Note: the PDK is modified. The flow below ran on IHP SG13G2 with a modified .lib file, in which the cells' delays, pin capacitances and power were randomly rescaled. The results are therefore not those of the original IHP SG13G2. The other PDK files (.lef, .gds, wire RC) are unchanged.

`config.mk`:
```
export PLATFORM = ihp-sg13g2
export DESIGN_NAME = cripto_core
export DESIGN_NICKNAME = d
export VERILOG_FILES = /design/src/rtl/cripto_core.sv
export SDC_FILE = /design/constraint.sdc
export NUM_CORES = 1
export LEC_CHECK = 0
export BUFFER_PORTS_ARGS = -buffer_cell sg13g2_buf_4
export CORE_AREA = 20 20 305 308
export CTS_CLUSTER_SIZE = 4
export DETAILED_ROUTE_END_ITERATION = 7
export DIE_AREA = 0 0 325 328
export GPL_ROUTABILITY_DRIVEN = 0
export GPL_TIMING_DRIVEN = 0
export LIB_FILES = /design/modified/sg13g2_stdcell_typ_1p20V_25C.lib
export PLACE_DENSITY = 0.84
export SKIP_LAST_GASP = 1
export SLEW_MARGIN = 10
export SYNTH_ARGS = -nofsm -noshare
export SYNTH_HDL_FRONTEND = slang
export SYNTH_SLANG_ARGS = --single-unit
```
`constraint.sdc`:
```
create_clock -name clock -period 5 [get_ports clock]
set_input_delay 0.5 -clock clock [delete_from_list [all_inputs] [get_ports clock]]
set_output_delay 0.5 -clock clock [all_outputs]
set_load 0.01 [all_outputs]
```
`src/rtl/cripto_core.sv`:
```
// Iterative GOST R 34.12-2015 "Magma" block cipher core: 64-bit block, 256-bit key,
// 32 rounds executed one per clock behind a start/busy/ready handshake.
module cripto_core (
  input  logic         clock,
  input  logic         reset,
  input  logic         start,
  input  logic         enc_dec,
  input  logic [63:0]  data_i,
  input  logic [255:0] key_i,
  output logic [63:0]  data_o,
  output logic         busy,
  output logic         ready
);

  typedef enum logic [1:0] {
    IDLE  = 2'd0,
    ROUND = 2'd1,
    DONE  = 2'd2
  } state_t;

  // Eight 4-bit permutations, P7 in the top 64 bits; entry n of Pj sits at bits [j*64 + n*4 +: 4].
  localparam logic [511:0] SBOX = {
    64'h2BC96AF43850DE71,  // P7
    64'h73AD0B4FC19652E8,  // P6
    64'h0E34187BAC296FD5,  // P5
    64'hC24BE390D618A5F7,  // P4
    64'hB9E35A076F4D128C,  // P3
    64'h069C471EDAF2853B,  // P2
    64'hF0DB74E1C5A93286,  // P1
    64'h1F307D8E9B5A264C   // P0
  };

  state_t         state;
  logic [4:0]     cnt;
  logic           mode;
  logic [255:0]   key_r;
  logic [31:0]    a1;
  logic [31:0]    a0;

  logic [2:0]     key_idx;
  logic [31:0]    round_key;
  logic [31:0]    f_out;

  // g(a,k) = rotl11(t(a + k mod 2^32))
  function automatic logic [31:0] g_fn(input logic [31:0] a, input logic [31:0] k);
    logic [31:0] s;
    logic [31:0] t;
    logic [8:0]  idx;
    s = a + k;
    t = '0;
    for (int j = 0; j < 8; j++) begin
      idx = {3'(j), s[4*j +: 4], 2'b00};
      t[4*j +: 4] = SBOX[idx +: 4];
    end
    return {t[20:0], t[31:21]};
  endfunction

  // Key word 0..7 (K1..K8): forward order first, reversed order for the last
  // 8 rounds when encrypting and for the last 24 rounds when decrypting.
  always_comb begin
    // NOTE: every always_comb output gets a default first so no path can infer a latch.
    key_idx = cnt[2:0];
    if (mode ? (cnt >= 5'd24) : (cnt >= 5'd8)) begin
      key_idx = ~cnt[2:0];
    end
    round_key = key_r[{~key_idx, 5'd0} +: 32];
    f_out     = g_fn(a0, round_key) ^ a1;
  end

  // NOTE: sequential state uses non-blocking assignments only, so every register
  // samples pre-edge values regardless of statement order.
  always_ff @(posedge clock or negedge reset) begin
    if (!reset) begin
      state  <= IDLE;
      cnt    <= '0;
      mode   <= 1'b0;
      key_r  <= '0;
      a1     <= '0;
      a0     <= '0;
      data_o <= '0;
      busy   <= 1'b0;
      ready  <= 1'b0;
    end else begin
      ready <= 1'b0;
      case (state)
        IDLE: begin
          if (start) begin
            mode  <= enc_dec;
            key_r <= key_i;
            a1    <= data_i[63:32];
            a0    <= data_i[31:0];
            cnt   <= '0;
            busy  <= 1'b1;
            state <= ROUND;
          end
        end
        ROUND: begin
          cnt <= cnt + 5'd1;
          if (cnt == 5'd31) begin
            // Last round: no swap, the block is left as {g(a0,k)^a1, a0}.
            a1    <= f_out;
            busy  <= 1'b0;
            state <= DONE;
          end else begin
            a1 <= a0;
            a0 <= f_out;
          end
        end
        DONE: begin
          data_o <= {a1, a0};
          ready  <= 1'b1;
          state  <= IDLE;
        end
        default: state <= IDLE;
      endcase
    end
  end

endmodule

```
`ihp-sg13g2_excerpts/config.mk`:
```
# From ihp-sg13g2/config.mk (excerpt)
# A value set with ?= is a default, which the design's own settings replace.
export DONT_USE_CELLS += \
sg13g2_lgcp_1 \
sg13g2_sighold \
sg13g2_slgcp_1 \
sg13g2_dfrbp_2
export MIN_ROUTING_LAYER    ?= Metal2
export MAX_ROUTING_LAYER    ?= Metal5
```
`ihp-sg13g2_excerpts/tech.lef`:
```
# From ihp-sg13g2/lef/sg13g2_tech.lef (excerpt)
LAYER Metal2
  TYPE ROUTING ;
  DIRECTION VERTICAL ;
  PITCH 0.48 ;
  WIDTH 0.20 ;
END Metal2
LAYER Metal3
  TYPE ROUTING ;
  DIRECTION HORIZONTAL ;
  PITCH 0.42 ;
  WIDTH 0.20 ;
END Metal3
LAYER Metal4
  TYPE ROUTING ;
  DIRECTION VERTICAL ;
  PITCH 0.48 ;
  WIDTH 0.20 ;
END Metal4
LAYER Metal5
  TYPE ROUTING ;
  DIRECTION HORIZONTAL ;
  PITCH 0.42 ;
  WIDTH 0.20 ;
END Metal5
# From ihp-sg13g2/lef/sg13g2_stdcell.lef (excerpt)
SITE CoreSite
  CLASS CORE ;
  SIZE 0.48 BY 3.78 ;
END CoreSite
```
`ihp-sg13g2_excerpts/setRC.tcl`:
```
# From ihp-sg13g2/setRC.tcl (excerpt)
# Resistance in kohm and capacitance in pF, per um of wire. Final timing uses extracted values instead.
set_layer_rc -layer Metal2 -resistance 2.53519E-03 -capacitance 1.69121E-04
set_layer_rc -layer Metal3 -resistance 1.54329E-03 -capacitance 1.82832E-04
set_layer_rc -layer Metal4 -resistance 6.31424E-04 -capacitance 1.66454E-04
set_layer_rc -layer Metal5 -resistance 6.84051E-04 -capacitance 8.57431E-05
set_wire_rc -signal -resistance 2.07259E-03 -capacitance 1.73072E-04
set_wire_rc -clock -resistance 2.48603E-03 -capacitance 1.44812E-04
```
`ihp-sg13g2_excerpts/modified/cells.lib`:
```
/* modified .lib: these are not the original PDK's values */
/* An excerpt, not the whole library; the values are the modified ones that the flow read. It holds,
   for a selection of cell families, the type with the most total area after synthesis of run 1.
   Some cells of the worst setup path after layout of run 1 are included. Some of that path's arcs
   have their delay table, with only the index points near the path's slews and loads. Where several
   tables fit an arc's edges, the slowest sets its delay; tables that set no delay on this path are
   left out. Further tables are examples, with their first few index points only. Everything else is
   left out. */
/* /design/modified/sg13g2_stdcell_typ_1p20V_25C.lib (modified) */
library (sg13g2_stdcell_typ_1p20V_25C) {
  delay_model : table_lookup;
  capacitive_load_unit (1,pf);
  leakage_power_unit : "1pW";
  time_unit : "1ns";
  voltage_unit : "1V";
  nom_voltage : 1.2;
  power_lut_template (POWER_7x7ds1) {
    variable_1 : input_transition_time;
    variable_2 : total_output_net_capacitance;
  }
  lu_table_template (TIMING_DELAY_7x7ds1) {
    variable_1 : input_net_transition;
    variable_2 : total_output_net_capacitance;
  }
  power_lut_template (passive_POWER_7x1ds1) {
    variable_1 : input_transition_time;
  }
  cell (sg13g2_a21oi_1) {
    area : 9.072;
    cell_leakage_power : 69.831;
    pin (Y) {
      direction : "output";
      function : "!((A1*A2)+B1)";
      timing () {
        related_pin : "A2";
        timing_sense : negative_unate;
        timing_type : combinational;
        cell_fall (TIMING_DELAY_7x7ds1) {
          index_1 ("0.0966, 0.174");
          index_2 ("0.001, 0.0234, 0.039");
          values ( \
            "0.117491, 0.284444, 0.389001", \
            "0.148159, 0.336835, 0.4456" \
          );
        }
      }
    }
    pin (A1) {
      direction : "input";
      capacitance : 0.00331531;
      rise_capacitance : 0.00328451;
      fall_capacitance : 0.00334611;
    }
    pin (A2) {
      direction : "input";
      capacitance : 0.00335444;
      rise_capacitance : 0.0034054;
      fall_capacitance : 0.00330348;
    }
    pin (B1) {
      direction : "input";
      capacitance : 0.00316612;
      rise_capacitance : 0.00324368;
      fall_capacitance : 0.00308857;
    }
  }
  cell (sg13g2_and2_1) {
    area : 9.072;
    cell_leakage_power : 86.6943;
    pin (X) {
      direction : "output";
      function : "(A*B)";
      timing () {
        related_pin : "A";
        timing_sense : positive_unate;
        timing_type : combinational;
        cell_rise (TIMING_DELAY_7x7ds1) {
          index_1 ("0.0186, 0.0966, 0.174");
          index_2 ("0.001, 0.0234, 0.039");
          values ( \
            "0.0656345, 0.133731, 0.176997", \
            "0.0975023, 0.166563, 0.209753", \
            "0.118415, 0.188293, 0.231708" \
          );
        }
      }
    }
    pin (A) {
      direction : "input";
      capacitance : 0.00302565;
      rise_capacitance : 0.0030278;
      fall_capacitance : 0.00302348;
    }
    pin (B) {
      direction : "input";
      capacitance : 0.00301798;
      rise_capacitance : 0.0030815;
      fall_capacitance : 0.00295446;
    }
  }
  cell (sg13g2_buf_1) {
    area : 7.2576;
    cell_leakage_power : 48.5395;
    pin (X) {
      direction : "output";
      function : "A";
      timing () {
        related_pin : "A";
        timing_sense : positive_unate;
        timing_type : combinational;
        cell_rise (TIMING_DELAY_7x7ds1) {
          index_1 ("0.0186, 0.0966, 0.174");
          index_2 ("0.0234, 0.039, 0.0648");
          values ( \
            "0.139531, 0.192258, 0.279291", \
            "0.180566, 0.233379, 0.320275", \
            "0.206643, 0.259355, 0.346398" \
          );
        }
      }
    }
    pin (A) {
      direction : "input";
      capacitance : 0.00228602;
      rise_capacitance : 0.00231566;
      fall_capacitance : 0.00225639;
    }
  }
  cell (sg13g2_dfrbpq_1) {
    area : 48.9888;
    cell_leakage_power : 234.837;
    pin (Q) {
      direction : "output";
      function : "IQ";
    }
    pin (CLK) {
      direction : "input";
      capacitance : 0.00368367;
      rise_capacitance : 0.00394924;
      fall_capacitance : 0.00337385;
      internal_power () {
        rise_power (passive_POWER_7x1ds1) {
          index_1 ("0.0186, 0.0966");
          values ( \
            "0.0135876, 0.0131124" \
          );
        }
      }
    }
    pin (D) {
      direction : "input";
      capacitance : 0.00188809;
      rise_capacitance : 0.00187467;
      fall_capacitance : 0.00190153;
    }
    pin (RESET_B) {
      direction : "input";
      capacitance : 0.00676526;
      rise_capacitance : 0.00677846;
      fall_capacitance : 0.00675425;
    }
    ff (IQ,IQN) {
      clear : "RESET_B'";
      clocked_on : "CLK";
      next_state : "D";
    }
  }
  cell (sg13g2_dfrbpq_2) {
    area : 50.8032;
    pin (Q) {
      direction : "output";
      function : "IQ";
      timing () {
        related_pin : "CLK";
        timing_sense : non_unate;
        timing_type : rising_edge;
        cell_fall (TIMING_DELAY_7x7ds1) {
          index_1 ("0.0186, 0.0966, 0.174");
          index_2 ("0.001, 0.0468");
          values ( \
            "0.233514, 0.320837", \
            "0.286122, 0.373344", \
            "0.321563, 0.408778" \
          );
        }
      }
    }
    pin (CLK) {
      direction : "input";
      capacitance : 0.00369615;
      rise_capacitance : 0.00396216;
      fall_capacitance : 0.00338579;
    }
    pin (D) {
      direction : "input";
      capacitance : 0.00189296;
      rise_capacitance : 0.00187973;
      fall_capacitance : 0.00190621;
    }
    pin (RESET_B) {
      direction : "input";
      capacitance : 0.00682386;
      rise_capacitance : 0.00683764;
      fall_capacitance : 0.00681238;
    }
    ff (IQ,IQN) {
      clear : "RESET_B'";
      clocked_on : "CLK";
      next_state : "D";
    }
  }
  cell (sg13g2_inv_1) {
    area : 5.4432;
    cell_leakage_power : 51.0326;
    pin (Y) {
      direction : "output";
      function : "!(A)";
      timing () {
        related_pin : "A";
        timing_sense : negative_unate;
        timing_type : combinational;
        cell_rise (TIMING_DELAY_7x7ds1) {
          index_1 ("0.0186, 0.0966");
          index_2 ("0.001, 0.0234");
          values ( \
            "0.0294075, 0.121403", \
            "0.0569618, 0.182152" \
          );
        }
      }
    }
    pin (A) {
      direction : "input";
      capacitance : 0.00255203;
      rise_capacitance : 0.00259809;
      fall_capacitance : 0.00250598;
    }
  }
  cell (sg13g2_mux2_1) {
    area : 18.144;
    cell_leakage_power : 103.462;
    pin (X) {
      direction : "output";
      function : "(!S*A0)+(S*A1)";
      timing () {
        related_pin : "S";
        timing_sense : negative_unate;
        timing_type : combinational;
        when : "(A0 * !A1)";
        cell_fall (TIMING_DELAY_7x7ds1) {
          index_1 ("0.0186, 0.0966, 0.174");
          index_2 ("0.0234, 0.039");
          values ( \
            "0.284511, 0.334727", \
            "0.330816, 0.381202", \
            "0.360223, 0.410816" \
          );
        }
      }
      internal_power () {
        related_pin : "S";
        rise_power (POWER_7x7ds1) {
          index_1 ("0.0186, 0.0966, 0.174");
          index_2 ("0.001, 0.0234, 0.039");
          values ( \
            "0.00971214, 0.0101194, 0.0101488", \
            "0.00961441, 0.010001, 0.0100635", \
            "0.00958103, 0.00989186, 0.00995777" \
          );
        }
      }
    }
    pin (A0) {
      direction : "input";
      capacitance : 0.0035591;
      rise_capacitance : 0.00361345;
      fall_capacitance : 0.00350474;
    }
    pin (A1) {
      direction : "input";
      capacitance : 0.0036923;
      rise_capacitance : 0.00374643;
      fall_capacitance : 0.00363817;
    }
    pin (S) {
      direction : "input";
      capacitance : 0.0064644;
      rise_capacitance : 0.00652364;
      fall_capacitance : 0.00640516;
    }
  }
  cell (sg13g2_nand2_1) {
    area : 7.2576;
    cell_leakage_power : 51.1847;
    pin (Y) {
      direction : "output";
      function : "!(A*B)";
    }
    pin (A) {
      direction : "input";
      capacitance : 0.00323224;
      rise_capacitance : 0.00327896;
      fall_capacitance : 0.00318553;
    }
    pin (B) {
      direction : "input";
      capacitance : 0.00333549;
      rise_capacitance : 0.00346755;
      fall_capacitance : 0.00320342;
    }
  }
  cell (sg13g2_nand2b_2) {
    area : 14.5152;
    pin (Y) {
      direction : "output";
      function : "!(!A_N*B)";
      timing () {
        related_pin : "A_N";
        timing_sense : positive_unate;
        timing_type : combinational;
        cell_fall (TIMING_DELAY_7x7ds1) {
          index_1 ("0.0186, 0.0966");
          index_2 ("0.001, 0.0468, 0.078");
          values ( \
            "0.0825293, 0.184468, 0.249875", \
            "0.119939, 0.222098, 0.287589" \
          );
        }
      }
    }
    pin (A_N) {
      direction : "input";
      capacitance : 0.00246364;
      rise_capacitance : 0.00249994;
      fall_capacitance : 0.00242735;
    }
    pin (B) {
      direction : "input";
      capacitance : 0.00628954;
      rise_capacitance : 0.00639339;
      fall_capacitance : 0.00618569;
    }
  }
  cell (sg13g2_nor2_1) {
    area : 7.2576;
    cell_leakage_power : 63.0219;
    pin (Y) {
      direction : "output";
      function : "!(A+B)";
      timing () {
        related_pin : "A";
        timing_sense : negative_unate;
        timing_type : combinational;
        cell_rise (TIMING_DELAY_7x7ds1) {
          index_1 ("0.0966, 0.174");
          index_2 ("0.001, 0.0234, 0.039");
          values ( \
            "0.099072, 0.3081, 0.444123", \
            "0.118487, 0.349106, 0.486863" \
          );
        }
      }
    }
    pin (A) {
      direction : "input";
      capacitance : 0.00276702;
      rise_capacitance : 0.00274108;
      fall_capacitance : 0.00279295;
    }
    pin (B) {
      direction : "input";
      capacitance : 0.00265634;
      rise_capacitance : 0.00272342;
      fall_capacitance : 0.00258926;
    }
  }
  cell (sg13g2_o21ai_1) {
    area : 9.072;
    cell_leakage_power : 62.0536;
    pin (Y) {
      direction : "output";
      function : "!((A1+A2)*B1)";
      timing () {
        related_pin : "A2";
        timing_sense : negative_unate;
        timing_type : combinational;
        cell_rise (TIMING_DELAY_7x7ds1) {
          index_1 ("0.0966, 0.174, 0.3294");
          index_2 ("0.001, 0.0234");
          values ( \
            "0.123935, 0.355309", \
            "0.153044, 0.404381", \
            "0.19504, 0.495604" \
          );
        }
      }
      internal_power () {
        related_pin : "B1";
        rise_power (POWER_7x7ds1) {
          index_1 ("0.0186, 0.0966, 0.174");
          index_2 ("0.001, 0.0234");
          values ( \
            "0.00260647, 0.00339688", \
            "0.00237043, 0.00303362", \
            "0.00259863, 0.00281099" \
          );
        }
      }
    }
    pin (A1) {
      direction : "input";
      capacitance : 0.00394471;
      rise_capacitance : 0.00405309;
      fall_capacitance : 0.00383634;
    }
    pin (A2) {
      direction : "input";
      capacitance : 0.0039085;
      rise_capacitance : 0.00412722;
      fall_capacitance : 0.00368978;
    }
    pin (B1) {
      direction : "input";
      capacitance : 0.00375527;
      rise_capacitance : 0.00386056;
      fall_capacitance : 0.00364998;
    }
  }
  cell (sg13g2_or2_1) {
    area : 9.072;
    cell_leakage_power : 72.3838;
    pin (X) {
      direction : "output";
      function : "(A+B)";
      timing () {
        related_pin : "A";
        timing_sense : positive_unate;
        timing_type : combinational;
        cell_rise (TIMING_DELAY_7x7ds1) {
          index_1 ("0.0186, 0.0966");
          index_2 ("0.001, 0.0234");
          values ( \
            "0.0586214, 0.127235", \
            "0.0972716, 0.166429" \
          );
        }
      }
    }
    pin (A) {
      direction : "input";
      capacitance : 0.00301187;
      rise_capacitance : 0.00300035;
      fall_capacitance : 0.00302339;
    }
    pin (B) {
      direction : "input";
      capacitance : 0.00280249;
      rise_capacitance : 0.00286573;
      fall_capacitance : 0.00273923;
    }
  }
  cell (sg13g2_xnor2_1) {
    area : 14.5152;
    cell_leakage_power : 111.017;
    pin (Y) {
      direction : "output";
      function : "!(A^B)";
      timing () {
        related_pin : "A";
        timing_sense : non_unate;
        timing_type : combinational;
        cell_rise (TIMING_DELAY_7x7ds1) {
          index_1 ("0.0186, 0.0966, 0.174");
          index_2 ("0.001, 0.0234, 0.039");
          values ( \
            "0.0571159, 0.195736, 0.290164", \
            "0.0860347, 0.229512, 0.324323", \
            "0.104, 0.258685, 0.354315" \
          );
        }
      }
    }
    pin (A) {
      direction : "input";
      capacitance : 0.00668993;
      rise_capacitance : 0.00672943;
      fall_capacitance : 0.00665043;
    }
    pin (B) {
      direction : "input";
      capacitance : 0.00605509;
      rise_capacitance : 0.00608044;
      fall_capacitance : 0.00602974;
    }
  }
}
```
Results with the modified .lib:
======== Word level (Yosys, flattened, before mapping) ========
Index checks and enable logic that the tools add are counted.
W data, S select, Z words.
storage, ports and cells
  bits in registers ....................... 394
operators by class
  add/subtract/negate cells ............... 2
  $lt $le $gt $ge ......................... 2
  equal/unequal tests ..................... 6
  shift operators ......................... 9
  mux-type cells .......................... 17
  bitwise logic cells ..................... 3
  reduce and logical (&&, ||, !) cells .... 7
operators by type and width
  kind                         number
  $shiftx A512 B10 Y4 const A  4
  $shiftx A512 B9 Y4 const A   2
  $shiftx A512 B7 Y4 const A   1
  $shiftx A512 B8 Y4 const A   1
  $shiftx A256 B9 Y32          1
  $mux W32                     4
  $pmux W32 S2                 2
  $add A32 B32 Y32             1
  $xor A32 B32 Y32             1
  $pmux W5 S2                  1
  $ne A2 B2 Y1 const B         3
  $not A3 Y3                   2
  $reduce_and A2 Y1            3
  $reduce_and A3 Y1            2
  $add A5 B1 Y5 const B        1
  $eq A5 B5 Y1 const B         1
  $ge A5 B4 Y1 const B         1
  $ge A5 B5 Y1 const B         1
  $mux W5                      1
  $mux W1                      4
  $mux W2                      2
  $pmux W2 S2                  1
  $mux W3                      1
  $eq A2 B1 Y1 const B         1
  4 further kinds              4

======== Longest topological paths before layout ========
Gate-level depths: netlist of run 1.
  depth in word-level cells ............... 10
  depth in mapped cells ................... 31

======== Worst setup path before layout of run 1 ========
Ideal clock, no wire load.
  path kind ............................... register -> register
  start ................................... register cnt[3]
  end ..................................... register a1[7]
  setup time .............................. 0.218 ns
  data arrival time ....................... 5.099 ns
  required time ........................... 4.782 ns
  slack ................................... -0.317 ns
  stages on the path, launching flop included .. 30
  path buffers ............................ 10
  period minus slack after synthesis ...... 5.317 ns
  path through ............................ dfrbpq_1 buf_16 nand2_1 a21oi_2 buf_8 xnor2_1 buf_4 buf_8 buf_4 mux4_1 mux2_1 and2_1 buf_1 nor3_1 and4_1 a221oi_1 buf_2 o21ai_1 and3_1 buf_4 a21o_1 buf_4 a22oi_1 o21ai_1 a21o_2 a21oi_2 a221oi_1 buf_4 a21o_1 a22oi_1
on the way
  cells in the longest elaborated chain, start to end .. 10
  elaborated cells between the ends (all ways) .. 12
  those cells by class .................... add/sub: 1; order compare: 2; eq/ne: 1; shift: 2; mux: 4; bitwise: 2
ends and longest elaborated chain
  element                                              line  source
  from (decl)                                          34    logic [4:0] cnt;
  from (signal assigned)                               98    cnt <= cnt + 5'd1;
  $ge A5 B4 Y1 / $ge A5 B5 Y1 (equally long branches)  63    if (mode ? (cnt >= 5'd24) : (cnt >= 5'd8)) begin
  $mux W1                                              63
  $mux W3                                              63
  $not A3 Y3                                           66    round_key = key_r[{~key_idx, 5'd0} +: 32];
  $shiftx A256 B9 Y32                                  66
  $add A32 B32 Y32                                     49    s = a + k;
  $shiftx A512 B10 Y4                                  53    t[4*j +: 4] = SBOX[idx +: 4];
  $xor A32 B32 Y32                                     67    f_out = g_fn(a0, round_key) ^ a1;
  $mux W32 (*)                                         99    if (cnt == 5'd31) begin
  $pmux W32 S2 (*)                                     85    case (state)
  to (signal assigned)                                 90    a1 <= data_i[63:32];
  to (signal assigned)                                 101   a1 <= f_out;
  to (decl)                                            37    logic [31:0] a1;
Every way passes the cells marked *; elsewhere a longest branch is shown, timed or not.
A chain may end at the register's enable or synchronous reset.

======== Worst setup path after layout of run 1 ========
  start ................................... register cnt[3]
  end ..................................... register a1[29]
The elaborated chain is that of the path after synthesis.

======== The excerpt's cells in the synthesized netlist of run 1 ========
cells by type
  library cell                   number  area of all instances (µm²)
  dfrbpq_1                       394     19301.6
  mux2_1                         321     5824.2
  o21ai_1                        191     1732.8
  nand2_1                        208     1509.6
  buf_1                          156     1132.2
  xnor2_1                        72      1045.1
  a21oi_1                        112     1016.1
  nor2_1                         97      704.0
  inv_1                          115     626.0
  and2_1                         62      562.5
  or2_1                          19      172.4
  nand2b_2                       1       14.5
  types not in the excerpt (28)  548     8059.1
  total                          2296    41699.9

======== Worst setup path after layout of run 1, arc by arc ========
With extracted wires. A load is pins plus wire; the timer also models wire resistance, so a delay can differ from the table's value at that load.
start of the path
  path kind ............................... register -> register
  clock arrival at the launching flip-flop .. 0.4303 ns
arc by arc
  library cell    pins      transitions   wire delay to the input (ns)  input transition (ns)  fanout  load capacitance (pF)  arc delay (ns)
  dfrbpq_2        CLK -> Q  rise -> fall  0.0000                        0.0297                 2       0.0194                 0.2759
  buf_8           A -> X    fall -> fall  0.0003                        0.0592                 6       0.0380                 0.1153
  nand2b_2        A_N -> Y  fall -> fall  0.0009                        0.0363                 3       0.0191                 0.1312
  a21oi_2         A2 -> Y   fall -> rise  0.0001                        0.0724                 1       0.0099                 0.1572
  buf_8           A -> X    rise -> rise  0.0001                        0.1132                 2       0.0317                 0.1344
  buf_16          A -> X    rise -> rise  0.0007                        0.0394                 2       0.0284                 0.0863
  buf_16          A -> X    rise -> rise  0.0008                        0.0264                 4       0.0463                 0.0828
  buf_2           A -> X    rise -> rise  0.0011                        0.0305                 4       0.0370                 0.1413
  mux2_1          S -> X    rise -> fall  0.0002                        0.1019                 2       0.0255                 0.3394
  nor3_1          C -> Y    fall -> rise  0.0006                        0.1384                 2       0.0126                 0.3007
  nor3_1          C -> Y    rise -> fall  0.0002                        0.3001                 1       0.0084                 0.1703
  a21o_1          A2 -> X   fall -> fall  0.0001                        0.1232                 2       0.0136                 0.2853
  (+11 left out)  --        --            --                            --                     --      --                     --
  buf_1           A -> X    fall -> fall  0.0001                        0.0477                 1       0.0075                 0.0981
  nor2_2          B -> Y    fall -> rise  0.0001                        0.0398                 2       0.0164                 0.1297
  buf_8           A -> X    rise -> rise  0.0002                        0.1394                 2       0.0283                 0.1430
  buf_16          A -> X    rise -> rise  0.0007                        0.0392                 4       0.0279                 0.0861
  buf_1           A -> X    rise -> rise  0.0006                        0.0263                 5       0.0269                 0.1552
  a21oi_1         A2 -> Y   rise -> fall  0.0002                        0.1398                 1       0.0063                 0.1772
  nor2_1          A -> Y    fall -> rise  0.0001                        0.1366                 1       0.0075                 0.1727
  a221oi_1        C1 -> Y   rise -> fall  0.0001                        0.1325                 1       0.0120                 0.1573
  o21ai_1         A2 -> Y   fall -> rise  0.0002                        0.1998                 1       0.0054                 0.2111
  buf_4           A -> X    rise -> rise  0.0001                        0.1596                 3       0.0248                 0.1895
  a21o_1          A1 -> X   rise -> rise  0.0010                        0.0558                 1       0.0051                 0.1796
  a22oi_1         B1 -> Y   rise -> fall  0.0000                        0.0676                 1       0.0034                 0.1073
end of the path
  data arrival time ....................... 6.8000 ns
  required time ........................... 5.1952 ns
  slack ................................... -1.6048 ns

Results with the modified .lib:
==> qor.yml, run 1 <==
run_status: "finished, violations left"
violations: "max-fanout violations, negative setup slack"
nets: 3580
netlist_instances: 2296
grt_setup_unrepaired: "yes"
tap_cells: 0
startpoint_type: "register"
max_freq_ghz: 0.1514
antenna_found_initial: 0
fin_crit_sh: 1.321
ys_types: 40
rows: 75
io_buffer_count: 389
grt-ovfl-total: 0
ys_seq_area_frac: 0.4629
drc: 0
drv_fanout: 1
worst_path_max_delay_cell: "mux2_1"
grt_max_degree: 17
fp.coreArea_um2: 80700
worst-setup-path-type: "register to register"
maxCapViolCount: 0
synth_compound_area_frac: 0.1197
grt_usage: 0.1710
clock_latency_ns: 0.43
skew_ns: 0.01660
drtIter0Drc: 2597
path_max_fanout: 6
relSlewSlack: 0.7266
setup_slack_ns: -1.605
n_antenna_cell: 0
io_pins: 390
wl_um: 148000
hold_class: "input pin to register"
grt_pass1_vias: 23260
tritoncts: "built"
grt_pass1_wl_um: 202400
synth.avg_cell_area_um2: 18.16
finalSetupViolCount: 51
ys_seq_elements: 394
synth_comb_area_leader: "multiplexers"
cts_max_path_buffers: 3
ys.flop_type: "dfrbpq_1"
cts_buffers: 116
period_needed_ns: 6.605
htree_levels: 4
cts_sinks: 394
vias: 24750
crit_required_ns: 5.20
path_buf_inv: 14
area_delta_synth_final_pct: 40.72
mappedNetlistArea_um2: 41700
synthSimpleGateAreaFrac: 0.1277
fp.dieH_um: 328
dr.pass1.iters: 6
post-place-ws_ns: -3.535
wl_per_cell_um: 45.23
hold_ws_ns: 0.2934
synth_nets: 2620
hold_viol_final: 0
yosysWarnings: 1
final_core_util: 0.7272
worst_ep_arrival_time_ns: 6.80
ant_nets: 0
tns_ns: -52.85
drv_slew: 0
final_layout_size_suffix_gt1_frac: 0.2511
tightest_slew_ns: 0.6854
dieArea_um2: 106600
chipWidth_um: 325
cp_top_family: "compound AO/OA/AOI/OAI gates"
cts_root_buffer: "buf_16"
hpwl_um: 101400
cpPeakStageDelay_ns: 0.34
cp-end-kind: "register"
via_per_inst: 7.563
clkSlewWorstSetupHoldPaths_ns: 0.03
synth-xor-area-share: 0.03133
synthMuxAreaShare: 0.1918
initial_core_util: 0.5168
cts_hold_repair.buffers: 0
[sequential cells by signal, summed over array words and instances, names as in the netlist]
name / flops
key_r: 256
state: 2
ready: 1
mode: 1
cnt: 5
data_o: 64
busy: 1
a0: 32
a1: 32
[cells by family after synthesis]
group | Yosys count
and+or+nand+nor | 617
AOI/OAI and AO/OA | 478
DFF | 394
muxes | 379
buffers and inverters | 338
xor gates and xnor gates | 90
[worst register-to-register path: cells and delay by family (launching register included)]
family	cells	stage delay (ns)
compound gates	14	3.01
buf+inv	14	1.86
simple gates	5	0.90
mux	1	0.34
flops	1	0.28
[cell type report]
| cell class | instances | area, um^2 |
|---|---|---|
| inverter | 117 | 642.3 |
| fill | 2957 | 22010 |
| sequential | 394 | 19310 |
| buffer | 207 | 2313 |
| clock buffer | 135 | 5911 |
| timing repair buffer | 856 | 10380 |
| multi-input combinational | 1564 | 20130 |
[worst paths after layout]
path	slack [ns]	end	cells past startpoint	from
max in group asynchronous	2.35	key_r[14]	8	reset
min in group asynchronous	0.83	data_o[28]	3	reset
min	0.29	key_r[208]	3	key_i[208]
max reg2reg	-1.60	a1[29]	34	cnt[3]
max	-1.60	a1[29]	34	cnt[3]
min reg2reg	0.40	data_o[40]	2	data_o[40]
[Yosys cell counts (13+ instances only)]
cell / count / share of area
nand4_1: 26 / 0.0068
nor3_1: 31 / 0.0067
nand2b_1: 36 / 0.0078
buf_2: 28 / 0.0061
buf_1: 156 / 0.027
and3_1: 13 / 0.0040
mux2_1: 321 / 0.14
nor2b_1: 17 / 0.0037
dfrbpq_1: 394 / 0.46
or2_1: 19 / 0.0041
a22oi_1: 61 / 0.016
xor2_1: 18 / 0.0063
a21oi_1: 112 / 0.024
nor2_1: 97 / 0.017
and2_1: 62 / 0.013
nand2_1: 208 / 0.036
a221oi_1: 69 / 0.024
inv_1: 115 / 0.015
buf_8: 13 / 0.0074
nand3_1: 58 / 0.013
mux4_1: 56 / 0.051
xnor2_1: 72 / 0.025
a21o_1: 40 / 0.012
o21ai_1: 191 / 0.042
buf_4: 21 / 0.0073
[placed cells by master (no fill, tap or decap), types with 76 or more instances in the layout]
cell type    n
nor2_1      76
o21ai_1    191
buf_16     159
mux2_1     316
buf_4      419
buf_1      500
nand2_1    200
buf_2       79
dfrbpq_1   391
inv_1      114
[layer usage]
metal / GRT usage / up-vias / wire (um)
Metal1: - / 10450 / -
Metal2: 0.4051 / 11560 / 64510
Metal3: 0.2466 / 2551 / 58590
Metal4: 0.05411 / 188 / 23380
Metal5: 0.0009895 / - / 1556
[what timing repair did]
| item | CTS | global route |
|---|---|---|
| pin swaps | 90 | 142 |
| endpoints found under the setup margin | 65 | 56 |
| resized for setup | 197 | 111 |
| setup buffers | 194 | 104 |
[metrics by stage]
step	instances	area, um^2
global placement	2685	47390
detailed placement	2887	48860
CTS	3204	57530
floorplan	2296	41750
finish	3273	58680
global route	3273	58680
Power of run 1 is not shown: default switching activity piles up to over one toggle a cycle in this logic, so the estimate is an artifact.
==> run 2, diff against run 1 <==
Settings changed: ABC_AREA from default to 1, CORE_AREA 20 20 305 308 to 20 20 297 300, DIE_AREA 0 0 325 328 to 0 0 317 320.
Results with the modified .lib:
==> run 2 against run 1 <==
Effect of this change: the run ends with max-fanout violations unresolved; sequential share of layout area increased by 2.6 points; first-iteration DRC count decreased by 24%; sequential cell count unchanged; clock skew decreased by 0.00099 ns; critical path depth increased by 9; synthesized area decreased by 5.3%; non-clock buffer count decreased by 245; register-to-register slack improved by 1.6 ns; hold slack got worse by 0.099 ns.
==> qor.yml, run 2 <==
drv_fanout: 1
skew_ns: 0.01561
grt_max_degree: 17
dr.pass1.iters: 5
clkSlewWorstSetupHoldPaths_ns: 0.03
synth_commonest_cells: "394 x dfrbpq_1, 366 x nand2_1, 290 x mux2_1, 276 x o21ai_1, 228 x inv_1"
synth_nets: 2688
cts_buffers: 116
stdcell_count: 3183
synth.avg_cell_area_um2: 16.71
fp.coreArea_um2: 76290
largest_reg_flops: 256
htree_levels: 4
top_regs: "key_r: 256 flops, data_o: 64 flops"
dieArea_um2: 101400
post-place-cells: 2935
ys.flop_type: "dfrbpq_1"
cts_max_path_buffers: 3
rows: 73
cp-end-kind: "register"
max_freq_ghz: 0.2011
io_buffer_count: 389
grt_setup_unrepaired: "yes"
io_pins: 390
clock_latency_ns: 0.54
antenna_found_initial: 0
tightest_slew_ns: 0.5625
initial_core_util: 0.5179
nets: 3495
violations: "max-fanout violations"
chipWidth_um: 317
drc: 0
area_delta_synth_final_pct: 37.80
setup_slack_ns: 0.02613
largest_register: "key_r"
synthSimpleGateAreaFrac: 0.2067
wl_um: 128700
grt-ovfl-total: 0
startpoint_type: "register"
fin_crit_sh: 0.9948
ys_seq_area_frac: 0.4885
yosysWarnings: 1
synth_compound_area_frac: 0.06915
fp.dieH_um: 320
tritoncts: "built"
wl_per_cell_um: 40.43
vias: 21890
mappedNetlistArea_um2: 39510
period_needed_ns: 4.974
via_per_inst: 6.877
drtIter0Drc: 1980
cts_root_buffer: "buf_8"
tns_ns: 0
hpwl_um: 91850
relSlewSlack: 0.7757
finalSetupViolCount: 0
drv_slew: 0
path_max_fanout: 8
grt_pass1_vias: 20720
cpPeakStageDelay_ns: 0.28
layout_common_cells: "424 x buf_4, 391 x dfrbpq_1, 347 x nand2_1"
ys_seq_elements: 394
synth.most_common_cell: "dfrbpq_1"
post-place-ws_ns: -2.556
maxCapViolCount: 0
grt_usage: 0.1546
grt_pass1_wl_um: 175600
cts_hold_repair.buffers: 0
synth_top_area_frac: 0.4885
run_status: "finished, violations left"
hold_class: "input pin to register"
hold_viol_final: 0
ant_nets: 0
synth_top_area_cell: "dfrbpq_1"
cpMostUsedCell: "nand2_2"
ys_top_cells_by_area: "dfrbpq_1 49%, mux2_1 13%, nand2_1 6.7%, o21ai_1 6.3%, nand2b_1 4.8%"
ys_types: 32
synth_comb_area_leader: "simple AND/OR/NAND/NOR gates"
mostFrequentLayoutCell: "buf_4"
tap_cells: 0
final_layout_size_suffix_gt1_frac: 0.2579
worst_ep_arrival_time_ns: 5.35
cts_sinks: 394
crit_required_ns: 5.38
worst-setup-path-type: "register to register"
worst_path_max_delay_cell: "dfrbpq_2"
n_antenna_cell: 0
synth-xor-area-share: 0.02351
netlist_instances: 2364
synthMuxAreaShare: 0.1332
run 2: cell count changes in the layout (fill, tap and decap cells not counted), sizes merged, moves of 108 or more:
cell    previous run  this run
a21oi            116         8
nand3             58       199
nand2b            37       227
inv              117       249
nand2            208       453
buf             1198       948
run 2: path summary, 6_finish.rpt:
kind / startpoint / to / slack, ns / cells past startpoint
worst min-delay path: key_i[225] / key_r[225] / 0.19 / 3
worst max-delay path: cnt[3] / a1[5] / 0.03 / 43
worst max register to register: cnt[3] / a1[5] / 0.03 / 43
worst min register to register: data_o[33] / data_o[33] / 0.41 / 2
min in group asynchronous: reset / a1[30] / 0.84 / 3
max in group asynchronous: reset / key_r[210] / 2.89 / 6
run 2: metal layers:
metal / up-vias / track usage / share of wire / wire length, um
Metal3: 1652 / 0.2304 / 0.41 / 53190
Metal2: 10470 / 0.3818 / 0.47 / 60330
Metal1: 9702 / - / - / -
Metal5: - / 0.0004005 / 0.0037 / 474
Metal4: 68 / 0.02476 / 0.11 / 14690
run 2: per-stage QoR:
stage	hold slack, ns	cell area (um^2)	util
after detailed placement	0.4007	46480	0.6092
after global routing	0.1525	54450	0.7137
after global placement	0.3952	45160	0.5919
final	0.1944	54450	0.7137
after floorplan	0.3901	39510	-
after CTS	0.1508	53130	0.6964
run 2: repair_timing:
item	in CTS	in global routing
cloned	0	0
setup buffers	35	86
pin swaps	38	81
setup endpoints to repair	50	33
resized for setup	89	94
run 2: final cells by class:
| class | count | area [um^2] |
|---|---|---|
| multi-input combinational | 1592 | 17230 |
| inverter | 249 | 1435 |
| timing repair buffer | 692 | 8823 |
| clock buffer | 130 | 5853 |
| fill | 2917 | 21840 |
| sequential | 394 | 19310 |
| buffer | 126 | 1796 |
run 2: cell families after synthesis:
logic type / count (synthesis)
AOI/OAI and AO/OA: 296
xor gates and xnor gates: 64
buffers and inverters: 378
DFF: 394
muxes: 290
and+or+nand+nor: 942
run 2: worst max-delay path: cells and delay by family (launching register included):
family,cells,cell delay [ns]
AOI/OAI and AO/OA,2,0.46
DFF,1,0.28
muxes,1,0.28
xor gates and xnor gates,2,0.30
buffers and inverters,17,1.70
and+or+nand+nor,21,1.76
Power of run 2 is left out for the same reason.
==> run 3, diff against run 2 <==
Settings changed: BUFFER_PORTS_ARGS -buffer_cell sg13g2_buf_4 to default, CORE_AREA 20 20 297 300 to 20 20 285 288, DIE_AREA 0 0 317 320 to 0 0 305 308, DONT_BUFFER_PORTS from default to 1.
Results with the modified .lib:
==> run 3 against run 2 <==
Effect of this change: the run still ends with max-fanout violations unresolved; critical path type unchanged; utilization is 3.3 points lower; clock-buffer cell count did not move; die area decreased by 7.4%; cell count shrank 15%; non-clock buffer count down 490; first-iteration DRC count decreased by 1.7%; critical path depth down 8; critical endpoint is now a0[6]; sequential share of layout area up 5.1 points; via count decreased by 11%; register-to-register slack improved by 0.05 ns.
==> qor.yml, run 3 (same netlist as run 2, synthesis figures left out) <==
run_status: "finished, violations left"
violations: "max-fanout violations"
clkSlewWorstSetupHoldPaths_ns: 0.03
path_depth: 35
stdcell_count: 2693
dr.pass1.iters: 5
cpMostUsedCell: "buf_4"
largest_reg_flops: 256
cpPeakStageDelay_ns: 0.31
via_per_inst: 7.244
path_buf_inv: 16
final_layout_size_suffix_gt1_frac: 0.1545
nets: 3005
worst_path_max_delay_cell: "dfrbpq_2"
worst_ep_arrival_time_ns: 5.27
tightest_slew_ns: 0.7504
clock_latency_ns: 0.56
chipWidth_um: 305
cts_root_buffer: "buf_8"
layout_common_cells: "391 x dfrbpq_1, 354 x nand2_1, 290 x mux2_1"
path_max_fanout: 8
tap_cells: 0
ant_nets: 0
crit_required_ns: 5.35
fp.coreArea_um2: 69980
vias: 19510
io_pins: 390
htree_levels: 4
grt-ovfl-total: 0
dr_wl_metal3_um: 46950
n_antenna_cell: 0
wl_per_cell_um: 42.30
relSlewSlack: 0.7007
cts_buffers: 116
top_regs: "key_r: 256 flops, data_o: 64 flops"
grt_pass1_wl_um: 155800
cts_hold_repair.buffers: 0
skew_ns: 0.04236
wl_metal4_um: 11170
rr_worst_depth: 35
hold_depth: 2
post-place-cells: 2478
grt_max_degree: 395
cp-end-kind: "register"
period_needed_ns: 4.919
rows: 70
antenna_found_initial: 0
io_buffer_count: 0
drv_slew: 0
initial_core_util: 0.5646
grt_pass1_vias: 18170
mostFrequentLayoutCell: "dfrbpq_1"
finalSetupViolCount: 0
cts_max_path_buffers: 3
fin_crit_sh: 0.9838
area_delta_synth_final_pct: 20.50
max_freq_ghz: 0.2033
maxCapViolCount: 0
drc: 0
hold_viol_final: 0
fp.dieH_um: 308
grt_usage: 0.1500
dieArea_um2: 93940
largest_register: "key_r"
hold_ws_ns: 0.1261
drv_fanout: 1
wl_metal2_um: 55570
worst-setup-path-type: "register to register"
startpoint_type: "register"
hold_class: "input pin to register"
wl_um: 113900
hpwl_um: 81270
cts_sinks: 394
drtIter0Drc: 1946
cp_top_family: "buffers and inverters"
tritoncts: "built"
-- run 3: worst register-to-register path, delay by kind of cell (launching register included) --
kind	cells	stage delay (ns)
DFF	1	0.31
xor gates and xnor gates	3	0.46
AOI/OAI and AO/OA	2	0.33
buffers and inverters	16	2.27
and+or+nand+nor	14	1.40
-- run 3: worst paths after layout --
kind / from / endpoint / slack, ns
min: key_i[97] / key_r[97] / 0.13
max reg2reg: cnt[4] / a0[6] / 0.08
max: cnt[4] / a0[6] / 0.08
min reg2reg: data_o[24] / data_o[24] / 0.45
max in group asynchronous: reset / data_o[38] / 4.21
min in group asynchronous: reset / key_r[246] / 0.14
-- run 3: area by class of cell --
class / count / area, um^2
Clock buffer: 130 / 5853
Multi-Input combinational cell: 1592 / 17200
Sequential cell: 394 / 19310
Inverter: 249 / 1435
Fill cell: 2830 / 22370
Buffer: 124 / 1609
Timing Repair Buffer: 204 / 2212
-- run 3: through the flow --
stage / TNS [ns] / instance area (um^2) / utilization / setup slack, ns
6_report: 0 / 47610 / 0.6803 / 0.08086
5_1_grt: -0.4793 / 47610 / 0.6803 / -0.1081
4_1_cts: 0 / 46990 / 0.6715 / 0.003682
3_5_place_dp: -64.07 / 40340 / 0.5764 / -2.115
3_3_place_gp: 0 / 39510 / 0.5646 / 0.4125
2_1_floorplan: 0 / 39510 / - / 1.281
-- run 3: repair_timing --
action / 4_1_cts / 5_1_grt
endpoints found under the setup margin: 50 / 27
pin swaps: 39 / 58
setup buffers: 36 / 55
gates resized for setup: 89 / 62
-- run 3: per-layer routing --
metal	GRT usage	part of all wire	vias to the layer above
Metal1	-	-	8695
Metal2	0.3825	0.49	9404
Metal3	0.2193	0.41	1377
Metal4	0.01847	0.098	32
Metal5	0	0.0020	-
Power of run 3 is left out for the same reason.
